File: src/rtl/nine_segment_pkg.sv
// Shared types and glyph patterns for the nine-segment message path.
// Pattern bit index is row*3+col, with row 0 at the top and col 0 at the left.
package nine_segment_pkg;

  typedef logic [8:0] segment_t;
  typedef logic [3:0] glyph_code_t;

  // Type of the downstream converter's segments port.
  typedef segment_t converter_segments_t;

  localparam segment_t GLYPH_BLANK    = 9'b000000000;
  localparam segment_t GLYPH_FULL     = 9'b111111111;
  localparam segment_t GLYPH_CENTRE   = 9'b000010000;
  localparam segment_t GLYPH_PLUS     = 9'b010111010;
  localparam segment_t GLYPH_X        = 9'b101010101;
  localparam segment_t GLYPH_FRAME    = 9'b111101111;
  localparam segment_t GLYPH_ROW_TOP  = 9'b000000111;
  localparam segment_t GLYPH_ROW_MID  = 9'b000111000;
  localparam segment_t GLYPH_ROW_BOT  = 9'b111000000;
  localparam segment_t GLYPH_COL_LEFT = 9'b001001001;
  localparam segment_t GLYPH_COL_MID  = 9'b010010010;
  localparam segment_t GLYPH_COL_RGT  = 9'b100100100;
  localparam segment_t GLYPH_DIAG     = 9'b100010001;

  typedef enum logic [1:0] {
    IDLE,
    SHOW,
    GAP
  } seq_state_t;

endpackage

File: src/rtl/nine_segment_glyph_decoder.sv
// Combinational lookup from a 4-bit glyph code to its 3x3 segment pattern.
module nine_segment_glyph_decoder
  import nine_segment_pkg::*;
(
  input  glyph_code_t code,
  output segment_t    pattern
);

  // Reserved codes D-F fall through to blank.
  always_comb begin
    pattern = GLYPH_BLANK;
    case (code)
      4'h1:    pattern = GLYPH_FULL;
      4'h2:    pattern = GLYPH_CENTRE;
      4'h3:    pattern = GLYPH_PLUS;
      4'h4:    pattern = GLYPH_X;
      4'h5:    pattern = GLYPH_FRAME;
      4'h6:    pattern = GLYPH_ROW_TOP;
      4'h7:    pattern = GLYPH_ROW_MID;
      4'h8:    pattern = GLYPH_ROW_BOT;
      4'h9:    pattern = GLYPH_COL_LEFT;
      4'hA:    pattern = GLYPH_COL_MID;
      4'hB:    pattern = GLYPH_COL_RGT;
      4'hC:    pattern = GLYPH_DIAG;
      default: pattern = GLYPH_BLANK;
    endcase
  end

endmodule

File: src/rtl/nine_segment_message_sequencer.sv
// Buffers a short glyph message and plays it as a looping sequence of
// held glyphs with optional blank gaps, feeding the nine-segment converter.
module nine_segment_message_sequencer
  import nine_segment_pkg::*;
#(
  parameter int DEPTH       = 8,
  parameter int HOLD_CYCLES = 3000,
  parameter int GAP_CYCLES  = 300
) (
  input  logic                       clk,
  input  logic                       reset,
  input  logic                       wr_valid,
  input  glyph_code_t                wr_code,
  output logic                       wr_ready,
  input  logic                       clear,
  input  logic                       run,
  output converter_segments_t        segments,
  output logic [$clog2(DEPTH+1)-1:0] count,
  output logic                       wrap
);

  localparam int CW   = $clog2(DEPTH + 1);
  localparam int IW   = $clog2(DEPTH);
  localparam int TMAX = (HOLD_CYCLES > GAP_CYCLES) ? HOLD_CYCLES : GAP_CYCLES;
  localparam int TW   = $clog2(TMAX + 1);

  localparam logic [TW-1:0] HOLD_LOAD = TW'(HOLD_CYCLES - 1);
  localparam logic [TW-1:0] GAP_LOAD  = (GAP_CYCLES > 0) ? TW'(GAP_CYCLES - 1) : '0;

  seq_state_t      state, state_next;
  logic [IW-1:0]   idx, idx_next, idx_adv;
  logic [CW-1:0]   idx_plus;
  logic [TW-1:0]   timer, timer_next;
  logic            wrap_next;
  logic            blank_next;
  logic            wr_fire;
  glyph_code_t     msg_buf [DEPTH];
  segment_t        rd_pattern;

  assign wr_ready = !reset && !clear && (count < CW'(DEPTH));
  assign wr_fire  = wr_valid && wr_ready;

  // Next glyph in the loop, wrapping on the count seen this cycle.
  always_comb begin
    idx_plus = CW'(idx) + CW'(1);
    idx_adv  = (idx_plus >= count) ? '0 : IW'(idx_plus);
  end

  always_comb begin
    state_next = state;
    idx_next   = idx;
    timer_next = timer;
    wrap_next  = 1'b0;
    blank_next = 1'b1;
    if (clear) begin
      state_next = IDLE;
      idx_next   = '0;
      timer_next = '0;
    end else begin
      case (state)
        IDLE: begin
          idx_next = '0;
          if (run && count != '0) begin
            state_next = SHOW;
            timer_next = HOLD_LOAD;
            wrap_next  = 1'b1;
            blank_next = 1'b0;
          end
        end
        SHOW: begin
          if (!run) begin
            state_next = IDLE;
            idx_next   = '0;
          end else if (timer != '0) begin
            timer_next = timer - TW'(1);
            blank_next = 1'b0;
          end else if (GAP_CYCLES > 0) begin
            state_next = GAP;
            timer_next = GAP_LOAD;
          end else begin
            idx_next   = idx_adv;
            timer_next = HOLD_LOAD;
            wrap_next  = (idx_adv == '0);
            blank_next = 1'b0;
          end
        end
        GAP: begin
          if (!run) begin
            state_next = IDLE;
            idx_next   = '0;
          end else if (timer != '0) begin
            timer_next = timer - TW'(1);
          end else begin
            state_next = SHOW;
            idx_next   = idx_adv;
            timer_next = HOLD_LOAD;
            wrap_next  = (idx_adv == '0);
            blank_next = 1'b0;
          end
        end
        default: begin
          state_next = IDLE;
          idx_next   = '0;
        end
      endcase
    end
  end

  // Decode the glyph that will be on display after the coming edge.
  nine_segment_glyph_decoder u_decoder (
    .code    (msg_buf[idx_next]),
    .pattern (rd_pattern)
  );

  always_ff @(posedge clk) begin
    if (wr_fire) begin
      msg_buf[IW'(count)] <= wr_code;
    end
  end

  always_ff @(posedge clk) begin
    if (reset) begin
      state    <= IDLE;
      idx      <= '0;
      timer    <= '0;
      segments <= GLYPH_BLANK;
      wrap     <= 1'b0;
      count    <= '0;
    end else begin
      state    <= state_next;
      idx      <= idx_next;
      timer    <= timer_next;
      segments <= blank_next ? GLYPH_BLANK : rd_pattern;
      wrap     <= wrap_next;
      if (clear) begin
        count <= '0;
      end else if (wr_fire) begin
        count <= count + CW'(1);
      end
    end
  end

endmodule

File: config.mk
export PLATFORM = ihp-sg13g2
export DESIGN_NAME = nine_segment_message_sequencer
export DESIGN_NICKNAME = d
export VERILOG_FILES = /design/src/rtl/nine_segment_pkg.sv /design/src/rtl/nine_segment_glyph_decoder.sv /design/src/rtl/nine_segment_message_sequencer.sv
export SDC_FILE = /design/constraint.sdc
export NUM_CORES = 1
export LEC_CHECK = 0
export BUFFER_PORTS_ARGS = -buffer_cell sg13g2_buf_4
export CORE_MARGIN = 17
export CORE_UTILIZATION = 65
export DETAILED_ROUTE_END_ITERATION = 12
export PLACE_DENSITY = 0.92
export SLEW_MARGIN = 20
export SYNTH_ARGS = -nofsm -noshare
export SYNTH_HDL_FRONTEND = slang
export SYNTH_SLANG_ARGS = --single-unit
File: constraint.sdc
create_clock -name clk -period 5.75 [get_ports clk]
set_clock_uncertainty 0.15 [all_clocks]
set_input_delay 0.2875 -clock clk [delete_from_list [all_inputs] [get_ports clk]]
set_output_delay 0.2875 -clock clk [all_outputs]
set_load 0.1 [all_outputs]
## Yosys cells after proc, flatten, opt, wreduce, memory -nomap -nowiden

Memory sizes are Yosys's and may differ from the RTL's. A register that Yosys moved wholly into a read port is not among the register bits.
Index checks and enable logic that the tools add are counted.

| operators by class | value |
|---|---|
| add/subtract/negate cells | 3 |
| $lt $le $gt $ge | 2 |
| mux-type cells | 31 |
| eq/ne operators | 7 |
| reduce and logical (&&, ||, !) cells | 15 |

Operators with widths:

| kind | number |
|---|---|
| $mux W12 | 5 |
| $pmux W12 S3 | 1 |
| $mux W3 | 5 |
| $reduce_bool A12 Y1 | 1 |
| $sub A12 B1 Y12 const B | 1 |
| $mux W1 | 11 |
| $mux W2 | 5 |
| $ne A2 B2 Y1 const B | 3 |
| $ne A3 B3 Y1 const B | 2 |
| $pmux W2 S3 | 1 |
| $pmux W3 S2 | 1 |
| $add A3 B1 Y4 const B | 1 |
| $add A4 B1 Y4 const B | 1 |
| $ge A4 B4 Y1 | 1 |
| $logic_and A1 B1 Y1 | 4 |
| $lt A4 B4 Y1 const B | 1 |
| $reduce_and A4 Y1 | 1 |
| $reduce_bool A4 Y1 | 1 |
| $reduce_or A2 Y1 | 2 |
| $logic_not A3 Y1 | 1 |
| $pmux W1 S3 | 1 |
| $reduce_and A3 Y1 | 1 |
| $reduce_bool A3 Y1 | 1 |
| $eq A2 B1 Y1 const B | 1 |
| other kinds (4) | 5 |

| word-level totals | value |
|---|---|
| memories kept | 2 |
| memory bits (writable) | 32 |
| input port bits | 9 |
| register bits | 22 |
| output and inout port bits | 15 |
| ROM bits | 144 |
| logic and storage cells | 65 |

Memory list:

| name | words | width | rd ports | clocked after Yosys merged registers in | write ports | RTL line | text |
|---|---|---|---|---|---|---|---|
| (name not given) | 16 | 9 | 1 | 1 | 0 | nine_segment_glyph_decoder.sv:12 | `case (code)` |
| msg_buf | 8 | 4 | 1 | 0 | 1 | nine_segment_message_sequencer.sv:37 | `glyph_code_t msg_buf [DEPTH];` |

## Longest topological paths before layout

Gate-level depths: netlist of the first run.
An unclocked memory read counts as a cell.

| logic depth | value |
|---|---|
| depth after elaboration | 8 |
| mapped depth | 13 |
| gate-level depth less buffers | 10 |

## Hierarchy

Synthesis of the first run repeated with hierarchy kept, for this count alone.

| unflattened totals | value |
|---|---|
| cells, all modules | 319 |
| area total of the unflattened synthesis | 6125.3 sq um |

By module, submodules not included:

| module | seq. area each (sq um) | cells each | area an instance (sq um) | times used |
|---|---|---|---|---|
| nine_segment_message_sequencer | 3086.3 | 289 | 5800.5 | 1 |
| nine_segment_glyph_decoder | 0.0 | 30 | 324.8 | 1 |

## Worst setup path after synthesis of the first run

OpenSTA, ideal clock, no wires.

| path | value |
|---|---|
| kind | register to register |
| start point | register count[1] |
| end point | register segments[8] (netlist bit) |
| library setup time | 130 ps |
| path slack | 3370 ps |
| stages on the path, launching flop included | 13 |
| arrival time | 2100 ps |
| period minus slack after synthesis | 2380 ps |
| required time | 5470 ps |
| path buffers | 2 |
| path through | dfrbpq_1 buf_1 a21oi_1 a21o_1 a221oi_1 nand3_1 nand2_2 mux4_1 mux2_2 buf_8 and3_1 or3_1 a21oi_1 |

| on the way | value |
|---|---|
| longest elaborated chain between the ends | 7 |
| elaborated cells between the ends (all ways) | 13 |
| those cells by class | order compare (1); mux (8); reduce/logical (3); memory (1) |

RTL lines:

| what | RTL line | text |
|---|---|---|
| from (decl) | nine_segment_message_sequencer.sv:18 | `output logic [$clog2(DEPTH+1)-1:0] count,` |
| from (signal assigned) | nine_segment_message_sequencer.sv:138 | `count <= count + CW'(1);` |
| $ge A4 B4 Y1 | nine_segment_message_sequencer.sv:46 | `idx_adv = (idx_plus >= count) ? '0 : IW'(idx_plus);` |
| $mux W3 | nine_segment_message_sequencer.sv:46 |  |
| $mux W3 | nine_segment_message_sequencer.sv:91 | `end else if (timer != '0) begin` |
| $mux W3 | nine_segment_message_sequencer.sv:88 | `if (!run) begin` |
| $pmux W3 S2 | nine_segment_message_sequencer.sv:60 | `case (state)` |
| $mux W3 | nine_segment_message_sequencer.sv:55 | `if (clear) begin` |
| $mem_v2 Z8 W4 | - |  |
| to (decl) | nine_segment_message_sequencer.sv:17 | `output converter_segments_t segments,` |

Several ways; a longest one is shown, not always the timed one.
A chain may end at the register's enable or synchronous reset.

## Worst setup path after layout of the first run

| path | value |
|---|---|
| start point | input port run |
| end point | register segments[8] (netlist bit) |

| on the way | value |
|---|---|
| longest elaborated chain between the ends | 5 |
| elaborated cells between the ends (all ways) | 12 |
| those cells by class | mux (9); reduce/logical (2); memory (1) |

RTL lines:

| what | RTL line | text |
|---|---|---|
| from (decl) | nine_segment_message_sequencer.sv:16 | `input logic run,` |
| parallel branches: the longest is 5 deep, another holds $mem_v2 Z8 W4 | - |  |

Parallel ways; which one is timed is not known.

==> flow_summary.ini, run 1 <==
[status]
status = finished with violations
failed_checks = fanout limit

[sta]
tightest_slew_ns = 0.8205
slew_headroom_pct = 67.28
fin_setup_tns_ns = 0
timing.final.crit_share_pct = 44.75
max_clock_freq_mhz = 388.6
period_needed_ns = 2.573
hold_viol = 0
setup_viol = 0
fanout_violations = 1
hold_ws_ns = 0.1015
worst_slack_ns = 3.177
drv_slew = 0
rsz0062_at_grt = no

[min_path]
worstHoldPathCells = 4
worst_hold_path.endpoint = count[0]
min_from = wr_valid
hold_class = in -> reg

[floorplan]
start_util_pct = 69.16
die_h_um = 134.0
taps = 0
dieArea_mm2 = 0.01794
coreArea_mm2 = 0.009390
ios = 24
die_w_um = 134.0
rows = 25

[finish]
final_core_util_pct = 81.66
design_area_mm2 = 0.007668
final_cells = 486
drive_above_1_share_pct = 11.73
syn_to_final_growth_pct = 18.08
nets = 496
antennaDiodeCount = 0

[route]
ant_nets = 0
drtIter0Drc = 257
vias = 2972
drc = 0
dr.pass1.iters = 4
post_drt_wl_per_cell_um = 23.82
viasPerCell = 6.115
totalWireLength_um = 11580

[placement]
dp.final_hpwl_um = 8346
gp_congestion = 0.4892
dp_cells = 462
dpl_cell_area_mm2 = 0.007172
dp_slack_ns = 3.298
port_buffers = 23

[yosys]
ys_seq_elements = 63
synth_area_mm2 = 0.006494
yosysSeqAreaShare_pct = 47.53
yosys_warnings = 1
yosysUniqueCellTypes = 38
synthTopCellsByArea = dfrbpq_1 (48%), mux4_1 (5.3%), mux2_1 (4.8%)
synth.avg_cell_area_um2 = 17.13
synth_cells = 379
synth_largest_area_cell = dfrbpq_1
yosys.area.top_type_share_pct = 47.53

[clock_network]
h-tree-depth = 4
cts_tree = built
cts_buffers = 17
clock_latency_ns = 0.33
cts.repair.resized = 0
path_clk_slew_ns = 0.03
cts_root_buf = buf_4
cts_buffer_depth = 2
clkSinkCount = 63
post-cts-setup-buffers = 0

[setup_path]
rr_startpoint = timer[0]
ff2ff_path_depth = 11
r2r_end = segments[2]
cp_max_fo = 7
crit_path_end_kind = flop
worstSetupPathType = in -> reg
arrival_ns = 2.62
r2r_setup_slack_ns = 3.22
cp.required_ns = 5.80
cp-start-kind = input pin

[power_and_ir_drop]
leakage_nw = 161.3
p_total_mw = 1.034
power_density_mw_per_mm2 = 134.8
max-vdd-ir-drop_mv = 1.577

[global_routing]
antenna_found_initial = 0
first_global_vias = 2991
grt_pass1_wl_um = 18900
gr-total-overflow = 0
grt_max_degree = 17
gr-usage-all-layers_pct = 9.366

[flow_run]
max_cap_viol_count = 0
==> sequential cells by signal, indices dropped and copies added (netlist names) <==
signal    cells
wrap          1
timer        12
count         4
msg_buf      32
state         2
idx           3
segments      9
==> worst max path at each step <==
stage | startpoint | endpoint | slack, ns | cells after the start
global route | run | segments[0] | 3.06 | 13
finish | run | segments[8] | 3.18 | 14
detailed placement | run | segments[8] | 3.30 | 13
CTS | run | segments[2] | 3.22 | 13
global placement | run | segments[8] | 3.39 | 13
floorplan | count[1] | segments[8] | 3.37 | 12
==> cell type report <==
type | count | area, um^2
clock buffers | 17 | 391.9
inverters | 32 | 174.2
tie cells | 63 | 457.2
multi-input cells | 268 | 3026
clock inverters | 1 | 5.443
flip-flops and latches | 63 | 3086
repair buffers | 42 | 526.2
fillers | 362 | 1722
==> placed cells by master (no fill, tap or decap), drive strengths merged, types with 10 or more instances in the layout <==
cell type / instances
nand2b: 10
buf: 53
o21ai: 32
tiehi: 63
nand3: 13
dfrbpq: 63
nor2: 42
nand2: 32
a21oi: 26
mux2: 22
inv: 33
==> power breakdown <==
| part | total [mW] | switching [mW] | internal [mW] |
|---|---|---|---|
| Sequential | 0.609 | 0.00600 | 0.603 |
| Clock | 0.330 | 0.120 | 0.210 |
| Combinational | 0.0950 | 0.0529 | 0.0421 |
==> routing by layer <==
layer	wire length (um)	track usage, %
Metal4	388	0
Metal5	0	0
Metal3	4966	14.21
Metal2	6221	24.46
==> cells in the mapped netlist <==
cell       n
a22oi_1    5
a21oi_2    1
dfrbpq_1  63
buf_1      8
nor2_2     2
nand4_1    3
or2_2      1
nand3_1   13
nor4_1     2
or3_2      1
tiehi      1
mux4_1     9
a21o_1     4
nand2b_1  10
or3_1      1
buf_4      1
and4_1     3
a21oi_1   25
and2_1     7
nor4_2     4
a221oi_1   6
nand2_1   30
nor2b_1    6
mux2_2     5
nor3_1     8
and3_1     7
o21ai_1   32
nand3b_1   8
or2_1      8
buf_2      1
and3_2     1
inv_1     32
nor2_1    40
nand2_2    2
mux2_1    17
xnor2_1    5
xor2_1     2
buf_8      5
==> critical path, stage by stage <==
cell	delay, ns
dlygate4sd3_1	0.35
buf_4	0.11
nand3b_1	0.22
nand2b_1	0.14
a221oi_1	0.14
nand3_1	0.22
and2_1	0.21
buf_1	0.18
mux4_1	0.14
mux2_2	0.16
buf_1	0.12
and3_1	0.12
or3_1	0.13
a21oi_1	0.07
==> repair_timing <==
| action | CTS | global route |
|---|---|---|
| endpoints found under the setup margin | 0 | 0 |
| hold endpoints to repair | 16 | 0 |
| hold buffers | 6 | 0 |
==> kinds of logic (layout without fill, tap and decap cells) <==
| logic type | after synthesis | count (layout) | synth area share [%] |
|---|---|---|---|
| AND/OR/NAND/NOR | 157 | 157 | 22.33 |
| buffers and inverters | 47 | 92 | 5.756 |
| AO/OA/AOI/OAI | 73 | 73 | 11.15 |
| flip-flops | 63 | 63 | 47.53 |
| multiplexers | 31 | 31 | 11.57 |
| XOR/XNOR | 7 | 7 | 1.565 |
| other | 1 | 63 | 0.1118 |
No activity file was read; power rests on OpenSTA's default activity.
==> run 2, diff against run 1 <==
- ABC_AREA: unset -> 1
- CORE_UTILIZATION: 65 -> 60
- PLACE_DENSITY: 0.92 -> 0.87
- clock period: 5.75 -> 2.4 ns (I/O delays scaled with it)
==> flow_summary.ini, run 2 <==
[floorplan]
start_util_pct = 61.94
coreArea_mm2 = 0.009907
die_w_um = 135.1
dieArea_mm2 = 0.01826
rows = 26
die_h_um = 135.1
taps = 0
ios = 24

[setup_path]
cp.required_ns = 2.45
cp-start-kind = flop
worstSetupPathType = reg -> reg
cp_max_fo = 5
r2r_setup_slack_ns = 0.21
arrival_ns = 2.24
crit_path_end_kind = flop

[yosys]
yosys_warnings = 1
synthTopCellsByArea = dfrbpq_1 (50%), nand2_1 (13%), o21ai_1 (6.7%)
synth_largest_area_cell = dfrbpq_1
synthTopCellsByCount = nand2_1 (111), dfrbpq_1 (63), inv_1 (47)
synth_cells = 433
synth_most_common_cell = nand2_1
synth_area_mm2 = 0.006136
yosysUniqueCellTypes = 32
yosysSeqAreaShare_pct = 50.30
synth.avg_cell_area_um2 = 14.17
yosys.area.top_type_share_pct = 50.30
ys_seq_elements = 63
synth_flop_cell = dfrbpq_1

[power_and_ir_drop]
max-vdd-ir-drop_mv = 4.028
p_total_mw = 2.415
p_int_mw = 2.013
power.share.clock_pct = 32.4
combPwrFrac_pct = 7.6
swShare_pct = 16.61
power_density_mw_per_mm2 = 317.6
leakage_nw = 186.4
seqPwrFrac_pct = 60.0
p_switching_uw = 401.2

[sta]
slew_headroom_pct = 79.41
tightest_slew_ns = 0.5163
hold_ws_ns = 0.1426
fin_setup_tns_ns = 0
period_needed_ns = 2.191
fanout_violations = 1
drv_slew = 0
timing.final.crit_share_pct = 91.28
hold_viol = 0
worst_slack_ns = 0.2093
setup_viol = 0
max_clock_freq_mhz = 456.5

[status]
failed_checks = fanout limit
status = finished with violations

[clock_network]
h-tree-depth = 4
cts_buffer_depth = 2
path_clk_slew_ns = 0.03
cts_buffers = 17
clkSinkCount = 63
clock_latency_ns = 0.33
cts_root_buf = buf_4
cts_tree = built

[finish]
syn_to_final_growth_pct = 23.92
largest_reg_flops = 32
top_register = msg_buf
final_common_cell = nand2_1
antennaDiodeCount = 0
reg.largest.list = msg_buf (32), timer (12), segments (9)
fill_cells = 444
drive_above_1_share_pct = 13.98
design_area_mm2 = 0.007604
mostFrequentLayoutCells = nand2_1 (108), dfrbpq_1 (63), tiehi (63)
final_cells = 558
nets = 568
final_core_util_pct = 76.76

[route]
drc = 0
viasPerCell = 5.507
ant_nets = 0
totalWireLength_um = 10650
dr_wl_metal4_um = 621
dr.pass1.iters = 4
vias = 3073
route.metal3.wl_um = 4260
post_drt_wl_per_cell_um = 19.08
metal2Wirelength_um = 5750
drtIter0Drc = 228

[flow_run]
max_cap_viol_count = 0

[placement]
dp_slack_ns = 0.1703
dpl_cell_area_mm2 = 0.006955
dp_cells = 526
dp.final_hpwl_um = 7736
gp_congestion = 0.4540
port_buffers = 23

[global_routing]
first_global_vias = 2989
gr-total-overflow = 0
grt_pass1_wl_um = 17520
gr-usage-all-layers_pct = 8.566
antenna_found_initial = 0
grt_max_degree = 17

[min_path]
hold_class = reg -> reg
-- run 2: cell count changes after synthesis, sizes merged, moves of 9 or more --
| cell | change |
|---|---|
| nand3 | +11 |
| o21ai | +13 |
| inv | +16 |
| nand2 | +95 |
| mux2 | -22 |
| mux4 | -9 |
-- run 2: final cells by class --
| cell class | instances | area, um^2 | share of cell area (%) |
|---|---|---|---|
| multi-input cells | 313 | 2714 | 35.70 |
| clock inverters | 1 | 5.443 | 0.07158 |
| repair buffers | 53 | 685.8 | 9.019 |
| tie cells | 63 | 457.2 | 6.013 |
| clock buffers | 17 | 391.9 | 5.154 |
| inverters | 48 | 263.1 | 3.460 |
| flip-flops and latches | 63 | 3086 | 40.59 |
-- run 2: worst max-delay path: stages, from the launching register on --
cell and delay, ns:
dfrbpq_1 0.20, nor2_2 0.08, nand3_1 0.11, nor4_2 0.20, buf_2 0.13, nand2_2 0.07, nor3_2 0.11, nand3_1 0.09
nand2b_1 0.08, nand2_2 0.07, nor2_2 0.12, buf_8 0.11, nand2_1 0.07, nand2_1 0.04, nand2_1 0.06, nand2_2 0.07
nand2_2 0.07, nand2b_2 0.13, nand2_1 0.04, nor2_1 0.03, nor2_1 0.04
-- run 2: power by group through the flow --
stage	registers, mW	logic [mW]	clock network (mW)
after detailed placement	1.46	0.163	0
final	1.45	0.183	0.782
after floorplan	1.46	0.122	0
after global routing	1.45	0.204	0.848
after CTS	1.45	0.172	0.802
after global placement	1.46	0.159	0
-- run 2: kinds of logic (layout without fill, tap and decap cells) --
| group | Yosys count | after routing | synth area share, % |
|---|---|---|---|
| and+or+nand+nor | 226 | 226 | 29.98 |
| AOI/OAI and AO/OA | 82 | 82 | 12.77 |
| DFF | 63 | 63 | 50.30 |
| buffers and inverters | 56 | 119 | 5.648 |
| xor gates and xnor gates | 5 | 5 | 1.183 |
| other | 1 | 63 | 0.1183 |
-- run 2: routing by layer --
| layer | share of wire [%] | track usage (%) |
|---|---|---|
| Metal3 | 40 | 12.53 |
| Metal2 | 54 | 22.60 |
| Metal5 | 0.16 | 0 |
| Metal4 | 5.8 | 0.3595 |
-- run 2: worst paths after layout --
check                           startpoint  cells past startpoint          end
worst min-delay path              state[0]                      1         wrap
worst min register to register    state[0]                      1         wrap
worst max register to register    timer[0]                     20  segments[8]
worst max-delay path              timer[0]                     20  segments[8]
-- run 2: timing repair --
action / in CTS / in global routing
hold buffers: 8 / 0
gates resized for setup: 0 / 15
endpoints found under the setup margin: 0 / 9
hold endpoints to repair: 39 / 0
setup buffers: 0 / 7
==> run 3, diff against run 2 <==
- CELL_PAD_IN_SITES_DETAIL_PLACEMENT: unset -> 1
- CELL_PAD_IN_SITES_GLOBAL_PLACEMENT: unset -> 2
- CORE_UTILIZATION: 60 -> 39
==> flow_summary.ini, run 3 (synthesized netlist as in run 2, its figures left out) <==
[status]
status = finished with violations
failed_checks = fanout limit

[finish]
largest_reg_flops = 32
nets = 582
final_common_cell = nand2_1
syn_to_final_growth_pct = 25.34
drive_above_1_share_pct = 13.64
final_cells = 572
final_core_util_pct = 50.95
mostFrequentLayoutCells = nand2_1 (108), tiehi (63), dfrbpq_1 (61)
reg.largest.list = msg_buf (32), timer (12), segments (9)
fill_cells = 1088
top_register = msg_buf
antennaDiodeCount = 0

[global_routing]
grt_use_metal3_pct = 9.963
gr-usage-all-layers_pct = 6.734
gr-total-overflow = 0
grt_pass1_wl_um = 19720
antenna_found_initial = 0
grt_max_degree = 17
use_metal2_pct = 17.85
first_global_vias = 3238
grt_util_metal4_pct = 0.1069
busiest_layer = Metal2

[min_path]
hold_class = in -> reg

[sta]
slew_headroom_pct = 76.46
hold_viol = 0
setup_viol = 0
drv_slew = 0
fanout_violations = 1
period_needed_ns = 2.276
tightest_slew_ns = 0.5903
max_clock_freq_mhz = 439.3
timing.final.crit_share_pct = 94.85

[flow_run]
max_cap_viol_count = 0

[route]
post_drt_wl_per_cell_um = 21.18
totalWireLength_um = 12120
ant_nets = 0
viasPerCell = 5.393
drtIter0Drc = 149
vias = 3085
drc = 0
dr.pass1.iters = 4

[placement]
port_buffers = 23
dp.final_hpwl_um = 9022
dp_cells = 527
gp_congestion = 0.4581

[setup_path]
crit_buf_inv = 4
worstSetupPathType = reg -> reg
cp-start-kind = flop
cp.required_ns = 2.46
cp_cell_sequence = inv_1 > nand2b_1 > nor4_2 > buf_1 > nand2_2 > nor3_2 > nand3_1 > nand2b_1 > nand3_1 > buf_4 > buf_1 > nand2_1 > nand2_2 > nand2_2 > nand2_2 > nor2_2 > nand2b_2 > nand2_1 > nor2_1 > nor2_1
cp_top_family = simple AND/OR/NAND/NOR gates
cp_slowest_stage_delay_ns = 0.21
arrival_ns = 2.33
crit_path_end_kind = flop
cpMostUsedCell = nand2_2
cp_max_fo = 8
slowest_stage = nor4_2

[floorplan]
taps = 0
dieArea_mm2 = 0.02542
die_w_um = 159.4
start_util_pct = 40.65
rows = 32
die_h_um = 159.4
coreArea_mm2 = 0.01510
ios = 24

[clock_network]
clkSinkCount = 63
clock_latency_ns = 0.33
h-tree-depth = 4
cts_root_buf = buf_4
cts_tree = built
cts_buffer_depth = 2
cts_buffers = 17
path_clk_slew_ns = 0.03

[power_and_ir_drop]
power_density_mw_per_mm2 = 317.2
p_total_mw = 2.440
leakage_nw = 443.3
max-vdd-ir-drop_mv = 17.49
-- run 3: final timing paths --
path	startpoint	endpoint	slack [ns]	cells past startpoint
max	timer[4]	segments[8]	0.12	20
min	clear	idx[0]	0.004	4
max reg2reg	timer[4]	segments[8]	0.12	20
min reg2reg	state[0]	wrap	0.14	1
-- run 3: final cells by class --
type                    instances  area [um^2]  area share (%)
flip-flops and latches         63         3090           40.17
clock inverters                 1        5.443         0.07077
inverters                      48        263.1           3.421
clock buffers                  17        391.9           5.096
multi-input cells             313         2714           35.29
tie cells                      63        457.2           5.945
repair buffers                 67        769.3           10.00
-- run 3: metal layers --
| metal | routed length (um) | up-vias | part of all wire, % |
|---|---|---|---|
| Metal4 | 338 | 0 | 2.8 |
| Metal2 | 6837 | 1382 | 56 |
| Metal1 | - | 1675 | - |
| Metal3 | 4939 | 28 | 41 |
| Metal5 | 0 | - | 0 |
-- run 3: worst reg2reg max path: cells and delay by family, from the launching register on --
family                 cells  stage delay, ns
flip-flops                 1            0.18
AND/OR/NAND/NOR           16            1.43
buffers and inverters      4            0.40
-- run 3: stage by stage --
stage / hold WS, ns / setup slack [ns] / instance area (um^2) / TNS, ns
global placement: 0.1232 / 0.1127 / 6969 / 0
floorplan: 0.02585 / 0.06186 / 6586 / 0
finish: 0.004095 / 0.1236 / 7691 / 0
global route: 0.04174 / -0.09552 / 7691 / -0.3041
CTS: 0.01866 / 0.001924 / 7481 / 0
detailed placement: 0.1226 / 0.01921 / 6969 / 0
-- run 3: timing repair --
action	4_1_cts	5_1_grt
endpoints found under the setup margin	0	9
setup buffers	0	20
hold buffers	7	0
gates resized for setup	0	13
endpoints found under the hold margin	38	0
-- run 3: power breakdown --
group          internal, mW  total, mW  switching (mW)
Sequential             1.44       1.45         0.00834
Combinational        0.0718      0.187           0.115
Clock                 0.503      0.804           0.301
Total                  2.02       2.44           0.424
